`src/rtl/spi_slave_xcvr_if.sv`:
```
// Host-side byte interface of the SPI slave transceiver: one-deep transmit
// holding register handshake, receive strobe and frame status pulses.
interface spi_slave_xcvr_if;
    logic [7:0] tx_data;
    logic       tx_load;
    logic       tx_ready;
    logic       tx_underrun;
    logic [7:0] rx_data;
    logic       rx_valid;
    logic       busy;
    logic       frame_end;
    logic       rx_abort;

    modport slave (
        input  tx_data, tx_load,
        output tx_ready, tx_underrun, rx_data, rx_valid, busy, frame_end, rx_abort
    );

    modport master (
        output tx_data, tx_load,
        input  tx_ready, tx_underrun, rx_data, rx_valid, busy, frame_end, rx_abort
    );
endinterface

```
`src/rtl/spi_slave_xcvr.sv`:
```
// SPI mode-3 slave: oversamples SCK/NSS/MOSI in sys_clk, receives MSB-first,
// and shifts the host-supplied holding byte out on MISO.
//
// state   | meaning
// S_IDLE  | NSS high, waiting for a slave-select falling edge
// S_LOAD  | one cycle: move holding register into the transmit shifter
// S_SHIFT | frame active: sample on SCK rise, shift MISO on SCK fall
module spi_slave_xcvr #(
    parameter int SYNC_STAGES = 2
) (
    input  logic              sys_clk,
    input  logic              sys_nrst,
    input  logic              SCK,
    input  logic              NSS,
    input  logic              MOSI,
    output logic              MISO,
    output logic              MISO_oe,
    spi_slave_xcvr_if.slave   host
);

    typedef enum logic [1:0] {S_IDLE, S_LOAD, S_SHIFT} state_t;

    logic [SYNC_STAGES-1:0] sck_sync, nss_sync, mosi_sync;
    logic                   sck_d, nss_d;
    logic                   sck_rise, sck_fall, nss_fall;
    logic                   sck_s, nss_s, mosi_s;

    state_t     state;
    logic [7:0] hold;
    logic [7:0] tx_shift;
    logic [7:0] tx_nxt;
    logic [6:0] rx_shift;
    logic [2:0] bit_cnt;
    logic       reload;
    logic       load_acc;

    logic       tx_ready_q, tx_underrun_q, rx_valid_q, frame_end_q, rx_abort_q;
    logic [7:0] rx_data_q;

    assign sck_s  = sck_sync[SYNC_STAGES-1];
    assign nss_s  = nss_sync[SYNC_STAGES-1];
    assign mosi_s = mosi_sync[SYNC_STAGES-1];

    // Edge pulses are registered so every FSM action sees a full-cycle strobe.
    always_ff @(posedge sys_clk) begin
        if (!sys_nrst) begin
            sck_sync  <= '1;
            nss_sync  <= '1;
            mosi_sync <= '0;
            sck_d     <= 1'b1;
            nss_d     <= 1'b1;
            sck_rise  <= 1'b0;
            sck_fall  <= 1'b0;
            nss_fall  <= 1'b0;
        end else begin
            sck_sync  <= {sck_sync[SYNC_STAGES-2:0], SCK};
            nss_sync  <= {nss_sync[SYNC_STAGES-2:0], NSS};
            mosi_sync <= {mosi_sync[SYNC_STAGES-2:0], MOSI};
            sck_d     <= sck_s;
            nss_d     <= nss_s;
            sck_rise  <= sck_s & ~sck_d;
            sck_fall  <= ~sck_s & sck_d;
            nss_fall  <= ~nss_s & nss_d;
        end
    end

    assign load_acc = host.tx_load & tx_ready_q;

    // Next transmit shifter value; MISO is registered from it so the pin
    // follows the shifter without an extra cycle of delay.
    always_comb begin
        reload = 1'b0;
        tx_nxt = tx_shift;
        if (!nss_s) begin
            if (state == S_LOAD)
                reload = 1'b1;
            else if (state == S_SHIFT && sck_rise && bit_cnt == 3'd7)
                reload = 1'b1;

            if (reload)
                tx_nxt = tx_ready_q ? 8'h00 : hold;
            else if (state == S_SHIFT && sck_fall && bit_cnt != 3'd0)
                tx_nxt = {tx_shift[6:0], 1'b0};
        end
    end

    always_ff @(posedge sys_clk) begin
        if (!sys_nrst) begin
            state         <= S_IDLE;
            hold          <= 8'h00;
            tx_ready_q    <= 1'b1;
            tx_shift      <= 8'h00;
            rx_shift      <= 7'h00;
            bit_cnt       <= 3'd0;
            rx_data_q     <= 8'h00;
            rx_valid_q    <= 1'b0;
            tx_underrun_q <= 1'b0;
            frame_end_q   <= 1'b0;
            rx_abort_q    <= 1'b0;
            MISO          <= 1'b0;
        end else begin
            rx_valid_q    <= 1'b0;
            tx_underrun_q <= 1'b0;
            frame_end_q   <= 1'b0;
            rx_abort_q    <= 1'b0;
            tx_shift      <= tx_nxt;
            MISO          <= tx_nxt[7];

            if (reload) begin
                if (tx_ready_q)
                    tx_underrun_q <= 1'b1;
                else
                    tx_ready_q <= 1'b1;
            end
            // A load coinciding with a reload wins: the reload already took
            // the old holding value above.
            if (load_acc) begin
                hold       <= host.tx_data;
                tx_ready_q <= 1'b0;
            end

            if (nss_s) begin
                if (state != S_IDLE) begin
                    frame_end_q <= 1'b1;
                    rx_abort_q  <= (bit_cnt != 3'd0);
                end
                state   <= S_IDLE;
                bit_cnt <= 3'd0;
            end else begin
                case (state)
                    S_IDLE:  if (nss_fall) state <= S_LOAD;
                    S_LOAD:  state <= S_SHIFT;
                    S_SHIFT: begin
                        if (sck_rise) begin
                            rx_shift <= {rx_shift[5:0], mosi_s};
                            if (bit_cnt == 3'd7) begin
                                rx_data_q  <= {rx_shift, mosi_s};
                                rx_valid_q <= 1'b1;
                                bit_cnt    <= 3'd0;
                            end else begin
                                bit_cnt <= bit_cnt + 3'd1;
                            end
                        end
                    end
                    default: state <= S_IDLE;
                endcase
            end
        end
    end

    assign MISO_oe          = ~nss_s;
    assign host.busy        = ~nss_s;
    assign host.tx_ready    = tx_ready_q;
    assign host.tx_underrun = tx_underrun_q;
    assign host.rx_data     = rx_data_q;
    assign host.rx_valid    = rx_valid_q;
    assign host.frame_end   = frame_end_q;
    assign host.rx_abort    = rx_abort_q;

endmodule

```
`src/flat_wrapper.sv`:
```
// flat-port wrapper written by rule: the top's interface ports become plain ports
module spi_slave_xcvr_flat 
#(
    parameter int SYNC_STAGES = 2
)
  (sys_clk, sys_nrst, SCK, NSS, MOSI, MISO, MISO_oe, host_tx_data, host_tx_load, host_tx_ready, host_tx_underrun, host_rx_data, host_rx_valid, host_busy, host_frame_end, host_rx_abort);
  spi_slave_xcvr_if host_i ();
  input  logic sys_clk;
  input  logic sys_nrst;
  input  logic SCK;
  input  logic NSS;
  input  logic MOSI;
  output logic MISO;
  output logic MISO_oe;
  input wire logic [$bits(host_i.tx_data)-1:0] host_tx_data;
  input wire logic [$bits(host_i.tx_load)-1:0] host_tx_load;
  output wire logic [$bits(host_i.tx_ready)-1:0] host_tx_ready;
  output wire logic [$bits(host_i.tx_underrun)-1:0] host_tx_underrun;
  output wire logic [$bits(host_i.rx_data)-1:0] host_rx_data;
  output wire logic [$bits(host_i.rx_valid)-1:0] host_rx_valid;
  output wire logic [$bits(host_i.busy)-1:0] host_busy;
  output wire logic [$bits(host_i.frame_end)-1:0] host_frame_end;
  output wire logic [$bits(host_i.rx_abort)-1:0] host_rx_abort;
  assign host_i.tx_data = host_tx_data;
  assign host_i.tx_load = host_tx_load;
  assign host_tx_ready = host_i.tx_ready;
  assign host_tx_underrun = host_i.tx_underrun;
  assign host_rx_data = host_i.rx_data;
  assign host_rx_valid = host_i.rx_valid;
  assign host_busy = host_i.busy;
  assign host_frame_end = host_i.frame_end;
  assign host_rx_abort = host_i.rx_abort;
  spi_slave_xcvr #(.SYNC_STAGES(SYNC_STAGES)) u_core (.sys_clk(sys_clk), .sys_nrst(sys_nrst), .SCK(SCK), .NSS(NSS), .MOSI(MOSI), .MISO(MISO), .MISO_oe(MISO_oe), .host(host_i));
endmodule
```
`config.mk`:
```
export PLATFORM = ihp-sg13g2
export DESIGN_NAME = spi_slave_xcvr_flat
export DESIGN_NICKNAME = d
export VERILOG_FILES = /design/src/rtl/spi_slave_xcvr_if.sv /design/src/rtl/spi_slave_xcvr.sv /design/src/flat_wrapper.sv
export SDC_FILE = /design/constraint.sdc
export NUM_CORES = 1
export LEC_CHECK = 0
export BUFFER_PORTS_ARGS = -buffer_cell sg13g2_buf_2
export CAP_MARGIN = 20
export CELL_PAD_IN_SITES_DETAIL_PLACEMENT = 1
export CELL_PAD_IN_SITES_GLOBAL_PLACEMENT = 1
export CORE_AREA = 18 18 112 115
export DETAILED_ROUTE_END_ITERATION = 10
export DIE_AREA = 0 0 130 133
export PLACE_DENSITY_LB_ADDON = 0.1
export SLEW_MARGIN = 20
export SYNTH_ARGS = -nofsm -noshare
export SYNTH_HDL_FRONTEND = slang
export SYNTH_SLANG_ARGS = --single-unit
```
`constraint.sdc`:
```
create_clock -name sys_clk -period 1.3 [get_ports sys_clk]
set_clock_uncertainty 0.05 [all_clocks]
set_input_delay 0.26 -clock sys_clk [delete_from_list [all_inputs] [get_ports sys_clk]]
set_output_delay 0.26 -clock sys_clk [all_outputs]
set_load 0.1 [all_outputs]
```
==> run metrics, run 1 <==
outcome=finished, final reports clean; Worst Reg-to-Reg Cells=5; critical path buffer and inverter count=0; sequential power share=0.757; crit path DAT=1.28 ns; worst slew pin tran=0.2808 ns; Final Non-Filler Cells=316; CP Capture Type=register; vias=1561; gpl congestion=0.4741; commonest cells in the netlist=52 x dfrbpq_1, 40 x nand2_1, 30 x a21oi_1, 15 x nand2b_1, 10 x nor2_1; Final Max Slew Viols=0; Slew headroom=0.8880; # diodes=0; Sw Ratio=0.1445; worst hold path type=input port to register; Mapped Cells=210; Initial Util=0.4457; FF-to-FF setup slack=0.07 ns; Yosys warning total=1; CTS Sinks=52; post-route cell area=0.004817 mm^2; Seq cells post-synth=52; worst reg2reg endpoint=u_core.tx_shift[1]; Clock Latency Late Sink=0.23 ns; Metal3 Wirelength=2.618 mm; Hold Crit Endpoint=u_core.mosi_sync[0]; Period minus WS final=1.227 ns; area share of the largest cell type after synthesis=0.6461; register area share after synthesis=0.6461; Crit Reg-Reg Startpoint=u_core.state[1]; MaxCap Viol Count=0; pin count of the biggest net entering global routing=9; via/cell ratio=4.940; Compound-Gate Fraction of Synth Area=0.1132; area delta synth->final=22.18%; core area=0.008845 mm^2; die area=0.01729 mm^2; xor/xnor share of the synthesized area=0.01105; CP peak stage delay=0.24 ns; Top Layer Used=Metal3; count of final setup violators=0; Synth Flop Type=dfrbpq_1; Iter 0 DRT Violations=89; Metal2 wire length=3.581 mm; I/O Pins=30; Post-DP HPWL=4.815 mm; synth top area cells=dfrbpq_1 65%, nand2_1 7.4%, a21oi_1 6.9%; WHS=0.1287 ns; Worst-path clk slew=0.05 ns; Cell Int Power=2460 uW; CP max stage cell=and3_2; Fill cells=592; die width=130 um; WHS Path Cells=2; Routed Antenna Nets=0; Leak Pwr=0.2408 uW; worst-path cell chain=nand3b_1, o21ai_1, and3_2, a22oi_1, a21oi_1; CTS Hold Buffers Added=0; PwrDens=596.9 mW/mm^2; Min-Delay Startpoint=MOSI; WL per Instance=19.62 um; TAP cells=0; DRC viols=0; Final nets=328; number of instances in the placed design=298; vias in the first global route=1699; Die H=133 um; mux contribution to synthesized area=0; family with the most delay on the worst path=simple AND/OR/NAND/NOR gates; row cnt=25; final worst path period share=0.9435; Metal4 WL=0 um; Clock power frac=0.209; Setup CP Type=register to register; DRT Wirelength=6.200 mm; share of post-route cells with drive strength above 1=0.1424; crit-path max FO=6; dpl cell area=0.004610 mm^2; Peak VDD IR=8.229 mV; Netlist cell types=26; Max Fclk=815.3 MHz; Worst Path Required=1.36 ns; GRT Util Overall=0.05267; Logic pwr share=0.034; PortBufs=29; Syn Area/Cell=18.77 um^2; DRT Pass-1 Iters=4; root buffer cell=buf_4; hold violation count in the final report=0; initial antenna violation count=0; main combinational cell family by area after synthesis=simple AND/OR/NAND/NOR gates; CTS tree=built; CTS max path bufs=2; simple-gate share of the synthesized area=0.1905; switching power=415.5 uW; top-count cell post-synth=dfrbpq_1; area of the mapped netlist=0.003943 mm^2; pins over their fanout limit=0; Num CTS Buffers=9; CP startpoint kind=register; global-route wire length before repair=10.13 mm; leading area contributor after synthesis=dfrbpq_1; H-tree depth=3; GRT overflow=0
==> cell type report <==
class                      count  area (um^2)  share of cell area
clock inverter                 4        21.77            0.004520
inverter                       9        48.99             0.01017
timing repair buffer          52        450.0             0.09341
multi-input combinational    138         1241              0.2576
tie                           52        377.4             0.07834
sequential                    52         2547              0.5288
clock buffer                   9        130.6             0.02712
==> power groups by stage <==
stage	logic (uW)	clock network, uW	registers, uW
after global placement	95.7	0	2210
after CTS	97.2	629	2180
final	98.5	600	2180
after floorplan	57.5	0	2210
after global routing	111	685	2170
after detailed placement	97.1	0	2210
==> cells in the final DEF, fill, tap and decap left out <==
cell type	Yosys	routed
a221oi_1	1	1
nand3_1	2	2
o21ai_1	9	9
and2_1	4	4
nor3_1	5	5
a21oi_1	30	30
nand2_1	40	40
nor3_2	2	2
xnor2_1	3	3
nor2b_2	1	1
a21o_1	1	1
and3_1	4	3
buf_2	1	31
nand4_1	1	1
nand3b_1	2	2
nor2_1	10	10
nor2b_1	1	1
buf_4	1	9
dfrbpq_1	52	52
a22oi_1	6	6
tiehi	1	52
buf_8	1	1
nand2b_1	15	15
nor4_1	1	1
inv_1	9	13
and3_2	0	1
buf_1	7	20
==> what timing repair did <==
item,CTS,global route
setup buffers,0,5
endpoints found under the setup margin,0,13
gates resized for setup,0,2
==> state kept, by name, indices dropped and copies added (netlist names) <==
name and count:
u_core.nss_d 1, u_core.host.tx_ready 1, u_core.tx_shift 7, u_core.rx_shift 7
u_core.host.frame_end 1, u_core.sck_sync 2, u_core.sck_rise 1, u_core.mosi_sync 2
u_core.hold 8, u_core.host.tx_underrun 1, u_core.host.rx_data 8, u_core.state 2
u_core.sck_fall 1, u_core.host.rx_valid 1, u_core.sck_d 1, u_core.nss_sync 2
u_core.MISO 1, u_core.host.rx_abort 1, u_core.nss_fall 1, u_core.bit_cnt 3
==> per-stage QoR <==
stage           TNS, ns  setup WS [ns]    util  total power, uW
6_report              0        0.07339  0.5446             2875
3_3_place_gp          0        0.09269  0.5212             2302
4_1_cts               0        0.02706  0.5385             2902
3_5_place_dp          0        0.04452  0.5212             2304
2_1_floorplan         0        0.02289       -             2269
5_1_grt        -0.07974       -0.02641  0.5446             2971
==> per-layer routing <==
metal / global-route usage / up-vias
Metal1: - / 899
Metal2: 0.1424 / 662
Metal3: 0.07765 / 0
Metal4: 0 / 0
Metal5: 0 / -
==> cell families after synthesis <==
group                     after synthesis
and+or+nand+nor                        88
AOI/OAI and AO/OA                      47
buffers and inverters                  19
other                                   1
DFF                                    52
xor gates and xnor gates                3
==> worst max path at each step <==
stage	startpoint	end	slack, ns	cells after the start
2_1_floorplan	u_core.host.tx_ready	u_core.hold[0]	0.02	4
3_3_place_gp	u_core.state[1]	u_core.tx_shift[2]	0.09	5
3_5_place_dp	u_core.state[1]	u_core.tx_shift[2]	0.04	5
4_1_cts	u_core.state[1]	u_core.tx_shift[3]	0.03	5
5_1_grt	u_core.state[0]	u_core.MISO	-0.03	6
6_report	u_core.state[1]	u_core.tx_shift[1]	0.07	5
Power figures use the tool's default switching activity.
==> inputs of run 2 (changes only) <==
--- a/config.mk
+++ b/config.mk
@@ -13,6 +13,7 @@
 export DETAILED_ROUTE_END_ITERATION = 10
 export DIE_AREA = 0 0 130 133
 export PLACE_DENSITY_LB_ADDON = 0.1
+export SETUP_SLACK_MARGIN = 0.2
 export SLEW_MARGIN = 20
 export SYNTH_ARGS = -nofsm -noshare
 export SYNTH_HDL_FRONTEND = slang
==> run 2 against run 1 <==
Against the previous run:
- worst setup slack better by 0.064 ns
- die area unchanged
- register-to-register slack better by 0.06 ns
- sequential cell count unchanged
- fmax up 5.5%
- clock power up 2%
- highest routed layer is now Metal4
- sequential power about the same
- cell count up 3.8%
- final area up 6.0%
- combinational power up 4%
==> run metrics, run 2 (synthesized netlist as in run 1, its figures left out) <==
outcome=finished, final reports clean; CTS max path bufs=2; row cnt=25; # diodes=0; Clock power frac=0.211; gpl congestion=0.4855; WHS Path Cells=2; commonest non-fill, non-tap cells in the layout=52 x tiehi, 45 x dfrbpq_1, 33 x buf_2, 32 x nand2_1, 25 x a21oi_1; initial antenna violation count=0; DRT Wirelength=6.823 mm; I/O Pins=30; die area=0.01729 mm^2; Cell Int Power=2463 uW; RSZ-0062 raised after global routing=yes; CTS Sinks=52; MaxCap Viol Count=0; hold violation count in the final report=0; Final Max Slew Viols=0; PwrDens=566.1 mW/mm^2; Hold Crit Endpoint=u_core.mosi_sync[0]; worst slew pin tran=0.2780 ns; DRC viols=0; number of instances in the placed design=300; Die H=133 um; PortBufs=29; Logic pwr share=0.035; die width=130 um; area delta synth->final=29.45%; GRT overflow=0; CTS tree=built; Setup CP Type=register to register; Iter 0 DRT Violations=52; CP startpoint kind=register; CP Capture Type=register; via/cell ratio=5.049; pins over their fanout limit=0; vias in the first global route=1850; Routed Antenna Nets=0; final worst path period share=0.8940; final setup TNS=0 ns; Leak Pwr=0.2253 uW; worst reg2reg endpoint=u_core.host.rx_data[7]; Final Non-Filler Cells=328; DRT Pass-1 Iters=4; WL per Instance=20.80 um; crit path DAT=1.22 ns; Max Fclk=860.4 MHz; root buffer cell=buf_4; Fill cells=595; Final nets=340; core area=0.008845 mm^2; Worst Path Required=1.35 ns; GRT Util Overall=0.05900; switching power=426.4 uW; Post-DP HPWL=5.015 mm; FF-to-FF setup slack=0.14 ns; Min-Delay Startpoint=MOSI; Peak VDD IR=6.264 mV; TAP cells=0; crit-path max FO=7; pin count of the biggest net entering global routing=9; Initial Util=0.4457; Num CTS Buffers=9; Slew headroom=0.8891; worst hold path type=input port to register; Period minus WS final=1.162 ns; share of post-route cells with drive strength above 1=0.2317; Worst-path clk slew=0.05 ns; Worst Reg-to-Reg Cells=7; H-tree depth=3; commonest non-fill, non-tap cell in the layout=tiehi; Crit Reg-Reg Startpoint=u_core.bit_cnt[0]; vias=1656; post-route cell area=0.005104 mm^2; sequential power share=0.754; global-route wire length before repair=11.40 mm; Sw Ratio=0.1476; Clock Latency Late Sink=0.23 ns; dpl cell area=0.004632 mm^2; count of final setup violators=0
==> run 2: cell types whose count changed in the layout (fill, tap and decap cells not counted), moves of 4 or more <==
cell	change
nand2_1	-8
a21oi_1	-5
buf_8	+4
dfrbpq_1	-7
a21oi_2	+5
dfrbpq_2	+7
nand2_2	+8
==> run 2: what timing repair did <==
item                       in CTS  in global routing
pin swaps                       9                 28
hold buffers                    0                  0
setup endpoints to repair      25                 28
resized for setup              24                 16
setup buffers                  11                  4
==> run 2: per-layer routing <==
metal / vias up / global-route usage / routed length, um
Metal1: 928 / - / -
Metal2: 720 / 0.1630 / 4059
Metal3: 8 / 0.08449 / 2739
Metal4: 0 / 0 / 24
Metal5: - / 0 / 0
==> run 2: through the flow <==
stage	worst slack [ns]	total power [uW]	utilization	hold WS, ns
2_1_floorplan	0.2074	2270	-	0.1940
3_3_place_gp	0.1245	2303	0.5237	0.1966
3_5_place_dp	0.03115	2306	0.5237	0.2077
4_1_cts	0.1636	2912	0.5637	0.1187
5_1_grt	0.03341	2982	0.5770	0.1134
6_report	0.1378	2890	0.5770	0.1286
==> run 2: cell type report <==
type,count,area (um^2),share of cell area
clock inverter,4,21.77,0.004266
multi-input combinational,138,1305,0.2556
timing repair buffer,64,658.6,0.1290
tie,52,377.4,0.07394
clock buffer,9,130.6,0.02560
inverter,9,50.80,0.009954
sequential,52,2560,0.5016
==> run 2: power by group through the flow <==
stage / Combinational [uW] / Sequential (uW) / Clock (uW)
4_1_cts: 99.2 / 2180 / 635
2_1_floorplan: 57.8 / 2210 / 0
3_3_place_gp: 95.9 / 2210 / 0
6_report: 102 / 2180 / 609
5_1_grt: 116 / 2180 / 689
3_5_place_dp: 97.3 / 2210 / 0
==> run 2: critical path: stages (launching register included) <==
cell      delay [ns]
dfrbpq_2        0.21
nand3_1         0.15
buf_2           0.12
nor3_2          0.16
buf_8           0.14
buf_8           0.08
nand2b_1        0.07
a21oi_2         0.05
==> run 2: how the worst max path moves through the flow <==
stage,from,end,slack [ns],cells past startpoint
after floorplan,u_core.state[0],u_core.tx_shift[1],0.21,7
after global placement,u_core.state[1],u_core.tx_shift[4],0.12,5
after detailed placement,u_core.state[1],u_core.tx_shift[2],0.03,5
after CTS,u_core.state[0],u_core.host.rx_data[5],0.16,7
after global routing,u_core.state[0],u_core.MISO,0.03,6
final,u_core.bit_cnt[0],u_core.host.rx_data[7],0.14,7
==> inputs of run 3 (changes only) <==
--- a/config.mk
+++ b/config.mk
@@ -9,9 +9,10 @@
 export CAP_MARGIN = 20
 export CELL_PAD_IN_SITES_DETAIL_PLACEMENT = 1
 export CELL_PAD_IN_SITES_GLOBAL_PLACEMENT = 1
-export CORE_AREA = 18 18 112 115
+export CORE_AREA = 18 18 126 129
 export DETAILED_ROUTE_END_ITERATION = 10
-export DIE_AREA = 0 0 130 133
+export DIE_AREA = 0 0 144 147
+export MAX_ROUTING_LAYER = Metal4
 export PLACE_DENSITY_LB_ADDON = 0.1
 export SETUP_SLACK_MARGIN = 0.2
 export SLEW_MARGIN = 20
==> run 3 against run 2 <==
Against the previous run:
- global-route usage grew 0.55 points
- hold slack lost 0.0063 ns
- register-to-register slack gained 0.04 ns
- via count shrank 1.3%
- sequential share of layout area grew 1.3 points
- non-clock buffer count shrank 1
==> run metrics, run 3 (synthesized netlist as in run 1, its figures left out) <==
Iter 0 DRT Violations=73; PwrDens=580.0 mW/mm^2; Die H=147 um; number of instances in the placed design=299; switching power=420.6 uW; Slew headroom=0.9130; WL per Instance=20.37 um; Final Non-Filler Cells=327; Initial Util=0.3345; commonest non-fill, non-tap cells in the layout=52 x tiehi, 45 x dfrbpq_1, 40 x nand2_1, 32 x buf_2, 30 x a21oi_1; final worst path period share=0.8658; CP Capture Type=register; CTS tree=built; CTS Sinks=52; Logic pwr share=0.035; Final Max Slew Viols=0; pin count of the biggest net entering global routing=9; worst slew pin tran=0.2181 ns; area delta synth->final=26.14%; hold violation count in the final report=0; crit path DAT=1.19 ns; Routed Antenna Nets=0; outcome=finished, final reports clean; core area=0.01179 mm^2; Max Fclk=888.5 MHz; worst-path cell chain=nand3b_1, buf_2, nor3_2, buf_4, buf_1, nand2b_1, a21oi_1; post-route cell area=0.004973 mm^2; Worst Path Required=1.36 ns; vias in the first global route=1834; Period minus WS final=1.126 ns; die width=144 um; H-tree depth=3; DRT Wirelength=6.660 mm; PortBufs=29; via/cell ratio=4.997; row cnt=29; global-route wire length before repair=10.96 mm; TAP cells=0; Final WS setup=0.1744 ns; GRT overflow=0; Cell Int Power=2464 uW; DRT Pass-1 Iters=4; commonest non-fill, non-tap cell in the layout=tiehi; Clock Latency Late Sink=0.23 ns; root buffer cell=buf_4; count of final setup violators=0; Setup WS pre-CTS=0.05867 ns; Final nets=339; Worst-path clk slew=0.05 ns; CP max stage cell=dfrbpq_2; CP peak stage delay=0.19 ns; die area=0.02117 mm^2; share of post-route cells with drive strength above 1=0.1804; final setup TNS=0 ns; vias=1634; I/O Pins=30; Post-DP HPWL=4.937 mm; pins over their fanout limit=0; DRC viols=0; MaxCap Viol Count=0; Setup CP Type=register to register; worst hold path type=input port to register; dpl cell area=0.004638 mm^2; Clock power frac=0.210; initial antenna violation count=0; CP startpoint kind=register; gpl congestion=0.5834; RSZ-0062 raised after global routing=yes; Peak VDD IR=9.670 mV; crit-path max FO=5; WHS=0.1222 ns; CTS Hold Buffers Added=0; # diodes=0; Sw Ratio=0.1458; Leak Pwr=0.4129 uW; CTS max path bufs=2; sequential power share=0.755; Num CTS Buffers=9; GRT Util Overall=0.06454
-- run 3: stage by stage --
step                        util  power (uW)
after floorplan                -        2270
after global placement    0.3935        2306
after detailed placement  0.3935        2307
after CTS                 0.4163        2915
after global routing      0.4220        2989
final                     0.4220        2885
-- run 3: path summary, 6_finish.rpt --
kind / from / endpoint / slack (ns) / cells after the start
worst max-delay path: u_core.state[0] / u_core.host.rx_data[6] / 0.17 / 7
worst min-delay path: MOSI / u_core.mosi_sync[0] / 0.12 / 2
worst max register to register: u_core.state[0] / u_core.host.rx_data[6] / 0.17 / 7
worst min register to register: u_core.nss_d / u_core.nss_fall / 0.22 / 1
-- run 3: per-layer routing --
layer | share of wire | global-route usage | wire (um)
Metal2 | 0.54 | 0.1201 | 3578
Metal4 | 0.016 | 0.001553 | 104
Metal3 | 0.45 | 0.07001 | 2977
Metal5 | 0 | - | 0
-- run 3: cell type report --
type                       instances  area [um^2]
timing repair buffer              63        587.9
clock inverter                     4        21.77
clock buffer                       9        130.6
fill                             845         6813
sequential                        52         2560
multi-input combinational        138         1245
inverter                           9        50.80
tie                               52        377.4
-- run 3: repair_timing --
| action | CTS | global route |
|---|---|---|
| endpoints found under the setup margin | 26 | 28 |
| setup buffers | 12 | 3 |
| pin swaps | 5 | 13 |
| gates resized for setup | 5 | 10 |
-- run 3: worst max-delay path, delay by kind of cell (launching register included) --
family                 cells  cell delay (ns)
buffers and inverters      3             0.36
AO/OA/AOI/OAI              1             0.05
flip-flops                 1             0.19
AND/OR/NAND/NOR            3             0.35
-- run 3: power by group through the flow --
| stage | sequential [uW] | combinational (uW) | clock (uW) |
|---|---|---|---|
| 6_report | 2180 | 101 | 605 |
| 5_1_grt | 2180 | 115 | 697 |
| 4_1_cts | 2180 | 99.3 | 639 |
| 3_5_place_dp | 2210 | 99.0 | 0 |
| 3_3_place_gp | 2210 | 98.2 | 0 |
| 2_1_floorplan | 2210 | 57.8 | 0 |
